**src/rtl/zigbee_phase_to_iq.sv**
```systemverilog
// zigbee_phase_to_iq
// Converts a signed phase word into a fixed-amplitude I/Q pair with an
// iterative rotation-mode CORDIC (8 iterations, one per clock).
//
// Ports:
//   clk        system clock, rising edge
//   reset_n    asynchronous active-low reset
//   win        signed phase word, 5.625 deg/LSB
//   iValid     win valid; taken only while ready=1
//   ready      high while IDLE (a new word can be accepted)
//   ibb, qbb   signed I/Q result, held between strobes
//   oValid     one-cycle strobe marking a new ibb/qbb
//   dbg_state  current FSM state (IDLE=0, ROTATE=1, DONE=2)
//
// Handshake: a word is accepted on a rising edge where iValid=1 and ready=1.
// iValid is ignored whenever ready=0; there is no queuing. oValid is a
// single-cycle strobe with no back-pressure.
module zigbee_phase_to_iq #(
  parameter int IQ_SIZE   = 5,
  parameter int W_SIZE    = 6,
  parameter int AMPLITUDE = 15
) (
  input  logic                      clk,
  input  logic                      reset_n,
  input  logic signed [W_SIZE-1:0]  win,
  input  logic                      iValid,
  output logic                      ready,
  output logic signed [IQ_SIZE-1:0] ibb,
  output logic signed [IQ_SIZE-1:0] qbb,
  output logic                      oValid,
  output logic [1:0]                dbg_state
);

  typedef enum logic [1:0] {
    IDLE   = 2'd0,
    ROTATE = 2'd1,
    DONE   = 2'd2
  } state_t;

  // Start vector pre-scaled by the CORDIC gain 0.60725, 6 fractional bits.
  localparam logic signed [11:0] X_INIT  = 12'((AMPLITUDE * 38864 + 500) / 1000);
  localparam logic signed [11:0] SAT_MAX = 12'(2 ** (IQ_SIZE - 1) - 1);

  state_t             state;
  logic [2:0]         iter;
  logic signed [11:0] x_r, y_r;
  logic signed [15:0] z_r;

  logic signed [15:0] z_load;
  logic signed [11:0] x_load;
  logic signed [11:0] x_sh, y_sh;
  logic signed [11:0] x_nxt, y_nxt;
  logic signed [15:0] z_nxt;
  logic signed [15:0] atan_i;
  logic signed [11:0] x_rnd, y_rnd;

  function automatic logic signed [15:0] atan_lut(input logic [2:0] i);
    case (i)
      3'd0:    atan_lut = 16'sd8192;
      3'd1:    atan_lut = 16'sd4836;
      3'd2:    atan_lut = 16'sd2555;
      3'd3:    atan_lut = 16'sd1297;
      3'd4:    atan_lut = 16'sd651;
      3'd5:    atan_lut = 16'sd326;
      3'd6:    atan_lut = 16'sd163;
      default: atan_lut = 16'sd81;
    endcase
  endfunction

  // Symmetric clamp: the most negative code is never produced.
  function automatic logic signed [IQ_SIZE-1:0] sat(input logic signed [11:0] v);
    if (v > SAT_MAX)       sat = IQ_SIZE'(SAT_MAX);
    else if (v < -SAT_MAX) sat = IQ_SIZE'(-SAT_MAX);
    else                   sat = IQ_SIZE'(v);
  endfunction

  always_comb begin
    z_load = 16'(win) <<< (16 - W_SIZE);
    x_load = X_INIT;
    // Phases in the outer half-plane start from -X and a 180-degree offset,
    // keeping the residual angle inside the CORDIC convergence range.
    if (win[W_SIZE-1] ^ win[W_SIZE-2]) begin
      x_load = -X_INIT;
      z_load = z_load ^ 16'sh8000;
    end

    atan_i = atan_lut(iter);
    x_sh   = x_r >>> iter;
    y_sh   = y_r >>> iter;
    if (!z_r[15]) begin
      x_nxt = x_r - y_sh;
      y_nxt = y_r + x_sh;
      z_nxt = z_r - atan_i;
    end else begin
      x_nxt = x_r + y_sh;
      y_nxt = y_r - x_sh;
      z_nxt = z_r + atan_i;
    end

    // Round to nearest integer by adding half an LSB before the shift.
    x_rnd = (x_r + 12'sd32) >>> 6;
    y_rnd = (y_r + 12'sd32) >>> 6;
  end

  always_ff @(posedge clk or negedge reset_n) begin
    if (!reset_n) begin
      state  <= IDLE;
      iter   <= 3'd0;
      x_r    <= '0;
      y_r    <= '0;
      z_r    <= '0;
      ibb    <= '0;
      qbb    <= '0;
      oValid <= 1'b0;
    end else begin
      oValid <= 1'b0;
      case (state)
        IDLE: begin
          if (iValid) begin
            x_r   <= x_load;
            y_r   <= '0;
            z_r   <= z_load;
            iter  <= 3'd0;
            state <= ROTATE;
          end
        end
        ROTATE: begin
          x_r <= x_nxt;
          y_r <= y_nxt;
          z_r <= z_nxt;
          if (iter == 3'd7) begin
            state <= DONE;
          end else begin
            iter <= iter + 3'd1;
          end
        end
        DONE: begin
          ibb    <= sat(x_rnd);
          qbb    <= sat(y_rnd);
          oValid <= 1'b1;
          state  <= IDLE;
        end
        default: state <= IDLE;
      endcase
    end
  end

  assign ready     = (state == IDLE);
  assign dbg_state = state;

endmodule

```
**config.mk**
```make
export PLATFORM = asap7
export DESIGN_NAME = zigbee_phase_to_iq
export DESIGN_NICKNAME = d
export VERILOG_FILES = /design/src/rtl/zigbee_phase_to_iq.sv
export SDC_FILE = /design/constraint.sdc
export NUM_CORES = 1
export LEC_CHECK = 0
export ABC_CLOCK_PERIOD_IN_PS = 1290
export BUFFER_PORTS_ARGS = -buffer_cell BUFx2_ASAP7_75t_R
export CAP_MARGIN = 20
export CORE_UTILIZATION = 65
export CORNER = WC
export CTS_BUF_LIST = BUFx8_ASAP7_75t_R
export CTS_CLUSTER_SIZE = 30
export DETAILED_ROUTE_END_ITERATION = 8
export PLACE_DENSITY = 0.85
export SYNTH_ARGS = -nofsm -noshare
export SYNTH_HDL_FRONTEND = slang
export SYNTH_SLANG_ARGS = --single-unit
```
**constraint.sdc**
```tcl
# times in ps, capacitances in fF
create_clock -name clk -period 1290 [get_ports clk]
set_input_delay 193.5 -clock clk [delete_from_list [all_inputs] [get_ports clk]]
set_output_delay 193.5 -clock clk [all_outputs]
set_load 2 [all_outputs]
```
**asap7_excerpts/config.mk**
```make
# Some lines of asap7/config.mk
# The design's config.mk overrides what is set with ?=.
export DONT_USE_CELLS          = *x1p*_ASAP7* *xp*_ASAP7*
export DONT_USE_CELLS          += SDF* ICG*
export MIN_ROUTING_LAYER       ?= M2
export MIN_CLK_ROUTING_LAYER   ?= M4
export MAX_ROUTING_LAYER       ?= M7
```
**asap7_excerpts/tech.lef**
```lef
# Some lines of asap7/lef/asap7_tech_1x_201209.lef
LAYER M2
  TYPE ROUTING ;
  DIRECTION HORIZONTAL ;
  WIDTH 0.018 ;
  PITCH 0.045 0.036 ;
END M2
LAYER M3
  TYPE ROUTING ;
  DIRECTION VERTICAL ;
  PITCH 0.036 ;
  WIDTH 0.018 ;
END M3
LAYER M4
  TYPE ROUTING ;
  DIRECTION HORIZONTAL ;
  PITCH 0.048 ;
  WIDTH 0.024 ;
END M4
LAYER M5
  TYPE ROUTING ;
  DIRECTION VERTICAL ;
  PITCH 0.048 ;
  WIDTH 0.024 ;
END M5
LAYER M6
  TYPE ROUTING ;
  DIRECTION HORIZONTAL ;
  PITCH 0.064 ;
  WIDTH 0.032 ;
END M6
LAYER M7
  TYPE ROUTING ;
  DIRECTION VERTICAL ;
  PITCH 0.064 ;
  WIDTH 0.032 ;
  TYPE ROUTING ;
  DIRECTION VERTICAL ;
END M7
# Some lines of asap7/lef/asap7sc7p5t_28_R_1x_220121a.lef
SITE asap7sc7p5t
  CLASS CORE ;
  SIZE 0.054 BY 0.270 ;
END asap7sc7p5t
```
**asap7_excerpts/setRC.tcl**
```tcl
# Some lines of asap7/setRC.tcl
# Resistance in kohm and capacitance in fF, per um of wire. Final timing uses extracted values instead.
set_layer_rc -layer M2 -resistance 4.62311E-02 -capacitance 1.84542E-01
set_layer_rc -layer M3 -resistance 3.63251E-02 -capacitance 1.53955E-01
set_layer_rc -layer M4 -resistance 2.03083E-02 -capacitance 1.89434E-01
set_layer_rc -layer M5 -resistance 1.93005E-02 -capacitance 1.71593E-01
set_layer_rc -layer M6 -resistance 1.18619E-02 -capacitance 1.76146E-01
set_layer_rc -layer M7 -resistance 1.25311E-02 -capacitance 1.47030E-01
set_wire_rc -signal -resistance 3.23151E-02 -capacitance 1.73323E-01
set_wire_rc -clock -resistance 5.13971E-02 -capacitance 1.44549E-01
```
**asap7_excerpts/cells.lib**
```liberty
/* An excerpt, not the whole library; the values are those that the flow read. Cells: for some kinds
   of gate, the type with the most instances after synthesis. Some cells of the worst setup path
   after synthesis are included. Delay tables are given for some arcs of that path, cut to the rows
   and columns near its slews and loads. Of an arc's conditions, only those that set its delay on
   the path are kept. The other tables are samples, cut to their first index points. Units and
   nominal conditions, the same in each file, are given once. Other cells, attributes and tables are
   omitted. */
/* asap7/lib/NLDM/asap7sc7p5t_AO_RVT_SS_nldm_211120.lib.gz */
library (asap7sc7p5t_AO_RVT_SS_nldm_211120) {
  delay_model : table_lookup;
  capacitive_load_unit (1,ff);
  leakage_power_unit : "1pW";
  time_unit : "1ps";
  voltage_unit : "1V";
  nom_temperature : 100;
  nom_voltage : 0.63;
  operating_conditions (PVT_0P63V_100C) {
    process : 1;
    temperature : 100;
    voltage : 0.63;
  }
  lu_table_template (delay_template_7x7_x1) {
    variable_1 : input_net_transition;
    variable_2 : total_output_net_capacitance;
  }
  power_lut_template (power_template_7x7_x1) {
    variable_1 : input_transition_time;
    variable_2 : total_output_net_capacitance;
  }
  cell (AO21x1_ASAP7_75t_R) {
    area : 0.08748;
    leakage_power () {
      value : 1595.57;
    }
    pin (Y) {
      direction : output;
      function : "(A1 * A2) + (B)";
      internal_power () {
        related_pin : "B";
        when : "(!A1 * !A2)";
        rise_power (power_template_7x7_x1) {
          index_1 ("5, 10");
          index_2 ("0.72, 1.44");
          values ( \
            "0.0825674, 0.085276", \
            "0.0801757, 0.0829891" \
          );
        }
      }
    }
    pin (A1) {
      direction : input;
      capacitance : 0.514506;
    }
    pin (A2) {
      direction : input;
      capacitance : 0.528252;
    }
    pin (B) {
      direction : input;
      capacitance : 0.529141;
    }
  }
  cell (AO33x2_ASAP7_75t_R) {
    area : 0.1458;
    pin (Y) {
      direction : output;
      function : "(A1 * A2 * A3) + (B1 * B2 * B3)";
      timing () {
        related_pin : "B3";
        timing_sense : positive_unate;
        timing_type : combinational;
        when : "(A1 * A2 * !A3 * B1 * B2)";
        cell_fall (delay_template_7x7_x1) {
          index_1 ("10, 20, 40");
          index_2 ("1.44, 2.88");
          values ( \
            "62.9545, 69.5656", \
            "65.7306, 72.3679", \
            "71.5746, 78.1977" \
          );
        }
      }
    }
    pin (A1) {
      direction : input;
      capacitance : 0.457158;
    }
    pin (A2) {
      direction : input;
      capacitance : 0.395074;
    }
    pin (A3) {
      direction : input;
      capacitance : 0.428775;
    }
    pin (B1) {
      direction : input;
      capacitance : 0.49015;
    }
    pin (B2) {
      direction : input;
      capacitance : 0.432394;
    }
    pin (B3) {
      direction : input;
      capacitance : 0.453133;
    }
  }
}
/* asap7/lib/NLDM/asap7sc7p5t_INVBUF_RVT_SS_nldm_220122.lib.gz */
library (asap7sc7p5t_INVBUF_RVT_SS_nldm_211120) {
  lu_table_template (delay_template_7x7_x1) {
    variable_1 : input_net_transition;
    variable_2 : total_output_net_capacitance;
  }
  cell (BUFx2_ASAP7_75t_R) {
    area : 0.0729;
    pin (Y) {
      direction : output;
      function : "A";
      timing () {
        related_pin : "A";
        timing_sense : positive_unate;
        timing_type : combinational;
        cell_fall (delay_template_7x7_x1) {
          index_1 ("5, 10, 20, 40");
          index_2 ("1.44, 2.88");
          values ( \
            "27.6902, 32.3373", \
            "29.3422, 33.9744", \
            "32.9584, 37.607", \
            "39.9892, 44.6455" \
          );
        }
      }
    }
    pin (A) {
      direction : input;
      capacitance : 0.5065;
    }
  }
  cell (INVx1_ASAP7_75t_R) {
    area : 0.04374;
    leakage_power () {
      value : 707.158;
    }
    pin (Y) {
      direction : output;
      function : "!A";
    }
    pin (A) {
      direction : input;
      capacitance : 0.578766;
    }
  }
}
/* asap7/lib/NLDM/asap7sc7p5t_OA_RVT_SS_nldm_211120.lib.gz */
library (asap7sc7p5t_OA_RVT_SS_nldm_211120) {
  lu_table_template (delay_template_7x7_x1) {
    variable_1 : input_net_transition;
    variable_2 : total_output_net_capacitance;
  }
  cell (OA21x2_ASAP7_75t_R) {
    area : 0.10206;
    leakage_power () {
      value : 2495.68;
    }
    pin (Y) {
      direction : output;
      function : "(A1 * B) + (A2 * B)";
    }
    pin (A1) {
      direction : input;
      capacitance : 0.513005;
    }
    pin (A2) {
      direction : input;
      capacitance : 0.542924;
    }
    pin (B) {
      direction : input;
      capacitance : 0.531608;
    }
  }
  cell (OA22x2_ASAP7_75t_R) {
    area : 0.1458;
    pin (Y) {
      direction : output;
      function : "(A1 * B1) + (A1 * B2) + (A2 * B1) + (A2 * B2)";
      timing () {
        related_pin : "B2";
        timing_sense : positive_unate;
        timing_type : combinational;
        when : "(A1 * !A2 * !B1)";
        cell_fall (delay_template_7x7_x1) {
          index_1 ("5, 10, 20, 40");
          index_2 ("1.44, 2.88");
          values ( \
            "39.5447, 45.1788", \
            "40.8698, 46.5044", \
            "43.7361, 49.3645", \
            "50.3226, 55.7934" \
          );
        }
      }
    }
    pin (A1) {
      direction : input;
      capacitance : 0.505509;
    }
    pin (A2) {
      direction : input;
      capacitance : 0.543659;
    }
    pin (B1) {
      direction : input;
      capacitance : 0.46075;
    }
    pin (B2) {
      direction : input;
      capacitance : 0.51334;
    }
  }
}
/* asap7/lib/NLDM/asap7sc7p5t_SIMPLE_RVT_SS_nldm_211120.lib.gz */
library (asap7sc7p5t_SIMPLE_RVT_SS_nldm_211120) {
  lu_table_template (delay_template_7x7_x1) {
    variable_1 : input_net_transition;
    variable_2 : total_output_net_capacitance;
  }
  cell (MAJx2_ASAP7_75t_R) {
    area : 0.13122;
    pin (Y) {
      direction : output;
      function : "(A * B) + (A * C) + (B * C)";
      timing () {
        related_pin : "C";
        timing_sense : positive_unate;
        timing_type : combinational;
        when : "(!A * B)";
        cell_fall (delay_template_7x7_x1) {
          index_1 ("10, 20, 40");
          index_2 ("1.44, 2.88");
          values ( \
            "42.5983, 48.054", \
            "45.5792, 51.0205", \
            "50.9122, 56.3438" \
          );
        }
      }
    }
    pin (A) {
      direction : input;
      capacitance : 0.55588;
    }
    pin (B) {
      direction : input;
      capacitance : 1.04623;
    }
    pin (C) {
      direction : input;
      capacitance : 0.882621;
    }
  }
  cell (NAND2x1_ASAP7_75t_R) {
    area : 0.08748;
    leakage_power () {
      value : 1019.9;
    }
    pin (Y) {
      direction : output;
      function : "(!A) + (!B)";
    }
    pin (A) {
      direction : input;
      capacitance : 0.924899;
    }
    pin (B) {
      direction : input;
      capacitance : 0.924444;
    }
  }
  cell (OR2x2_ASAP7_75t_R) {
    area : 0.08748;
    pin (Y) {
      direction : output;
      function : "(A) + (B)";
      timing () {
        related_pin : "B";
        timing_sense : positive_unate;
        timing_type : combinational;
        cell_fall (delay_template_7x7_x1) {
          index_1 ("40, 80, 160");
          index_2 ("1.44, 2.88");
          values ( \
            "45.0362, 50.2291", \
            "54.9314, 60.3567", \
            "68.0099, 73.7412" \
          );
        }
      }
    }
    pin (A) {
      direction : input;
      capacitance : 0.473034;
    }
    pin (B) {
      direction : input;
      capacitance : 0.486821;
    }
  }
  cell (XNOR2x2_ASAP7_75t_R) {
    area : 0.16038;
    pin (Y) {
      direction : output;
      function : "(A * B) + (!A * !B)";
      timing () {
        related_pin : "B";
        timing_sense : negative_unate;
        timing_type : combinational;
        when : "!A";
        cell_rise (delay_template_7x7_x1) {
          index_1 ("10, 20");
          index_2 ("1.44, 2.88");
          values ( \
            "43.8185, 49.056", \
            "46.7809, 52.0103" \
          );
        }
      }
    }
    pin (A) {
      direction : input;
      capacitance : 0.902191;
    }
    pin (B) {
      direction : input;
      capacitance : 0.858791;
    }
  }
}
```
# The excerpt's cells in the synthesized netlist
synth_cell_usage:
  columns: ["cell_type", "count", "total_area_um2"]
  rows:
  - ["AO21x1", 85, 7.436]
  - ["INVx1", 68, 2.974]
  - ["NAND2x1", 59, 5.161]
  - ["OA21x2", 58, 5.919]
  - ["BUFx2", 56, 4.082]
  - ["XNOR2x2", 45, 7.217]
  - ["OR2x2", 23, 2.012]
  - ["MAJx2", 14, 1.837]
  - ["OA22x2", 8, 1.166]
  - ["AO33x2", 4, 0.583]
  - ["other types (35)", 423, 64.225]
  - ["all cells", 843, 102.614]

# Worst setup path after synthesis, arc by arc
# Ideal clock, no wire load.
synth_path_start:
  kind: "reg2reg"
  launch_clk_at_ps: 0.0
synth_path_arcs:
  columns: ["cell_type", "arc", "edges", "input_slew_ps", "fanout", "load_cap_fF", "arc_delay_ps", "out_arrival_ps"]
  rows:
  - ["DFFASRHQNx1", "CLK->QN", "rise->rise", 0.0, 1, 0.51, 71.2, 71.2]
  - ["BUFx2", "A->Y", "rise->rise", 26.5, 8, 4.82, 43.9, 115.1]
  - ["BUFx2", "A->Y", "rise->rise", 39.9, 10, 6.77, 54.9, 170.0]
  - ["BUFx2", "A->Y", "rise->rise", 53.6, 10, 6.39, 57.3, 227.2]
  - ["BUFx2", "A->Y", "rise->rise", 51.2, 10, 5.58, 54.0, 281.3]
  - ["BUFx2", "A->Y", "rise->rise", 45.6, 10, 6.06, 54.1, 335.4]
  - ["OR3x1", "C->Y", "rise->rise", 48.7, 1, 0.38, 31.4, 366.8]
  - ["OA211x2", "C->Y", "rise->rise", 12.0, 1, 0.51, 36.9, 403.7]
  - ["BUFx2", "A->Y", "rise->rise", 16.3, 1, 1.84, 30.0, 433.8]
  - ["FAx1", "B->CON", "rise->fall", 19.5, 3, 1.88, 37.6, 471.3]
  - ["OR2x2", "B->Y", "fall->fall", 56.5, 1, 0.46, 45.5, 516.8]
  - ["OA31x2", "B1->Y", "fall->fall", 14.2, 1, 0.45, 39.4, 556.2]
  - ["AO33x2", "B3->Y", "fall->fall", 15.6, 1, 0.51, 60.2, 616.4]
  - ["BUFx2", "A->Y", "fall->fall", 19.9, 3, 2.34, 35.8, 652.3]
  - ["AO221x1", "A1->Y", "fall->fall", 19.3, 3, 1.14, 50.2, 702.5]
  - ["OA211x2", "B->Y", "fall->fall", 23.5, 2, 1.02, 57.0, 759.5]
  - ["OR3x1", "B->Y", "fall->fall", 22.4, 1, 0.51, 44.5, 804.0]
  - ["OA22x2", "B2->Y", "fall->fall", 16.7, 2, 1.65, 43.6, 847.6]
  - ["MAJx2", "C->Y", "fall->fall", 20.2, 1, 0.88, 43.5, 891.1]
  - ["MAJx2", "C->Y", "fall->fall", 17.4, 1, 0.77, 42.3, 933.4]
  - ["XNOR2x2", "B->Y", "fall->rise", 16.6, 2, 1.31, 45.3, 978.7]
  - ["AO32x1", "A3->Y", "rise->rise", 19.3, 1, 0.53, 35.0, 1013.7]
  - ["AO21x1", "B->Y", "rise->rise", 20.6, 1, 0.53, 23.9, 1037.6]
synth_capture:
  arrival_ps: 1037.6
  required_time_ps: 1255.4
  slack_ps: 217.8

==> run_results.csv <==
group,metric,value,unit
timing,finalClockSkew,4.18,ps
status,outcome,"finished clean",
detailed_routing,totalWireLength,2120,um
synthesis,avgSynthCellArea,0.122,sq um
synthesis,syn_area,103,sq um
worst_setup_path,cp-end-kind,"flip-flop",
hold_path,min_path_cells,1,
clocking,ctsHoldBuffers,0,
die,num_rows,46,
worst_setup_path,path_class,"reg -> reg",
detailed_routing,vias,8150,
worst_setup_path,reg2reg_slack,289,ps
timing,min_period,1001,ps
worst_setup_path,cp_num_cells,15,
die,initial_core_util,65.9,%
worst_setup_path,arrival,1047,ps
worst_setup_path,worstSetupEndpoint,"y_r[11]",
job,cap_violations,0,
clocking,cts.sinks,56,
timing,report.final.slew_viol_count,0,
synthesis,synth_ff_type,"DFFASRHQNx1",
timing,rsz0062_at_grt,"false",
clocking,cts_root_buffer,"BUFx8",
synthesis,synthArstFlopShare,100,%
die,die_w,14.6,um
final_layout,antenna_cells,0,
clocking,cts_resized,0,
worst_setup_path,worstReg2RegEnd,"y_r[11]",
synthesis,post-synth-top-count-cell,"AO21x1",
worst_setup_path,worstSetupStartpointType,"flip-flop",
detailed_routing,drtAntennaViolNets,0,
synthesis,yosys_warnings,1,
synthesis,synth-seq-area-share,20.7,%
synthesis,synth_top_area_share,20.7,%
worst_setup_path,cp_max_fo,41,
final_layout,seq_area,21.2,sq um
synthesis,synth_top_area_cell,"DFFASRHQNx1",
timing,fmax,999,MHz
timing,tightest_slew,241,ps
clocking,clockBufferDepth,2,
die,boundaryPins,23,
die,die_area,212,sq um
timing,finalHoldViolations,0,
die,core,156,sq um
timing,max_slew_margin,24.6,%
worst_setup_path,crit_family,"simple AND/OR/NAND/NOR gates",
final_layout,fin_nets,887,
worst_setup_path,reg2reg_depth,15,
detailed_routing,drt_iter0_drc,296,
grt,grt_pass1_wl,3370,um
synthesis,yosysUniqueCellTypes,45,
final_layout,fillerInstances,810,
worst_setup_path,crit_buf_inv,1,
clocking,cts_buffers,5,
worst_setup_path,slowest_stage,"BUFx2",
synthesis,syn_inst,843,
synthesis,synth.top_cells.by_count,"AO21x1, INVx1, NAND2x1",
worst_setup_path,required,1336,ps
timing,finalCritPeriodShare,77.6,%
worst_setup_path,r2r_start,"iter[1]",
timing,finalSetupViolations,0,
clocking,cts_tree,"done",
placed_design,io_buffers,22,
clocking,insertion_delay,74,ps
worst_setup_path,worstPathCellList,"BUFx2, AND2x2, AOI21x1, AO22x1, OR4x1, NAND3x1, AND2x2, FAx1, MAJx2, OA22x2, OA33x2, OA211x2, OR4x1, AOI211x1, AO21x1",
detailed_routing,drc_errors,0,
synthesis,yosys-top-cells-area,"DFFASRHQNx1, AO21x1, XNOR2x2",
grt,grt_use_total,12.0,%
final_layout,drive_gt1_share,37.4,%
grt,overflow,0,
grt,grt_max_degree,61,
worst_setup_path,crit_path_max_incr_delay,123,ps
clocking,clk_pin_slew,31,ps
detailed_routing,drtPass1Iterations,4,
detailed_routing,vias_per_cell,8.45,
clocking,postCtsSetupRepairBufs,0,
clocking,h-tree-depth,2,
final_layout,area_growth,3.17,%
synthesis,ys_ff_latch,56,
detailed_routing,routedWlPerCell,2.20,um
final_layout,multi_input_area,73.0,sq um
worst_setup_path,cp-startpoint,"iter[1]",
timing,tns,0,ps
hold_path,hp-class,"reg -> reg",
die,dieHeight,14.6,um
placed_design,dpl.hpwl,1560,um
placed_design,gp_congestion,0.586,
grt,grt_pass1_vias,7059,
## how the worst min path moves through the flow
stage / slack, ps / from / end
4_1_cts: 84 / ibb[1] / ibb[1]
5_1_grt: 87 / ibb[1] / ibb[1]
6_report: 85 / ibb[1] / ibb[1]
3_5_place_dp: 84 / ibb[1] / ibb[1]
2_1_floorplan: 80 / ibb[1] / ibb[1]
3_3_place_gp: 85 / ibb[1] / ibb[1]
## layout by cell type, fill, tap and decap left out, types with 16 or more instances in the layout
cell type	count
NAND2x1	59
OAI21x1	36
OR2x2	23
XOR2x2	16
DFFASRHQNx1	56
TIEHIx1	56
AND3x1	31
INVx1	68
OA211x2	44
XNOR2x2	45
AND2x2	52
OA21x2	58
OR3x1	40
AOI21x1	19
AO21x1	84
BUFx2	29
## layer usage
layer  global-route usage, %  up-vias  wire, um
M5                      1.64        0        25
M3                      25.9      607      1130
M7                         0        -         0
M2                      28.4     4508       722
M6                         0        0         0
M4                      1.65       31       245
M1                         -     3004         -
## registers in the layout, indices dropped and copies added (netlist names)
signal,cells
oValid,1
iter,3
ibb,5
y_r,12
x_r,12
z_r,16
qbb,5
dbg_state,2
## worst reg2reg max path: stages, from the launching register on
cell         delay, ps
DFFASRHQNx1         96
BUFx2              123
AND2x2              72
AOI21x1             31
AO22x1              58
OR4x1               90
NAND3x1             52
AND2x2              46
FAx1                42
MAJx2               66
OA22x2              46
OA33x2              65
OA211x2             60
OR4x1               69
AOI211x1            26
AO21x1              34
## logic make-up (layout without fill, tap and decap cells)
group | Yosys count | count (layout) | synth area share (%)
fa+ha+maj | 20 | 20 | 2.98
flops | 56 | 56 | 20.7
other cells | 1 | 56 | 0.0426
buf+inv | 135 | 109 | 8.16
simple gates | 247 | 247 | 21.8
xor+xnor | 62 | 62 | 9.70
compound gates | 322 | 322 | 36.6
## through the flow
step	hold slack, ps	instances	util, %	setup WS [ps]	area (sq um)
after floorplan	80.4	898	-	218	105
after global placement	84.6	957	67.4	322	105
after detailed placement	84.4	957	67.4	302	105
after CTS	84.2	964	68.0	297	106
after global routing	87.1	964	68.0	268	106
final	84.7	964	68.0	289	106
## cell type report
class,count,area share [%]
timing repair buffer,33,2.33
inverter,69,2.86
clock inverter,2,0.138
multi-input combinational,651,68.9
clock buffer,5,0.826
sequential,56,20.1
tie,56,2.31
tap,92,2.53
Power is not shown: default switching activity piles up to over one toggle a cycle in this logic, so the estimate is an artifact.
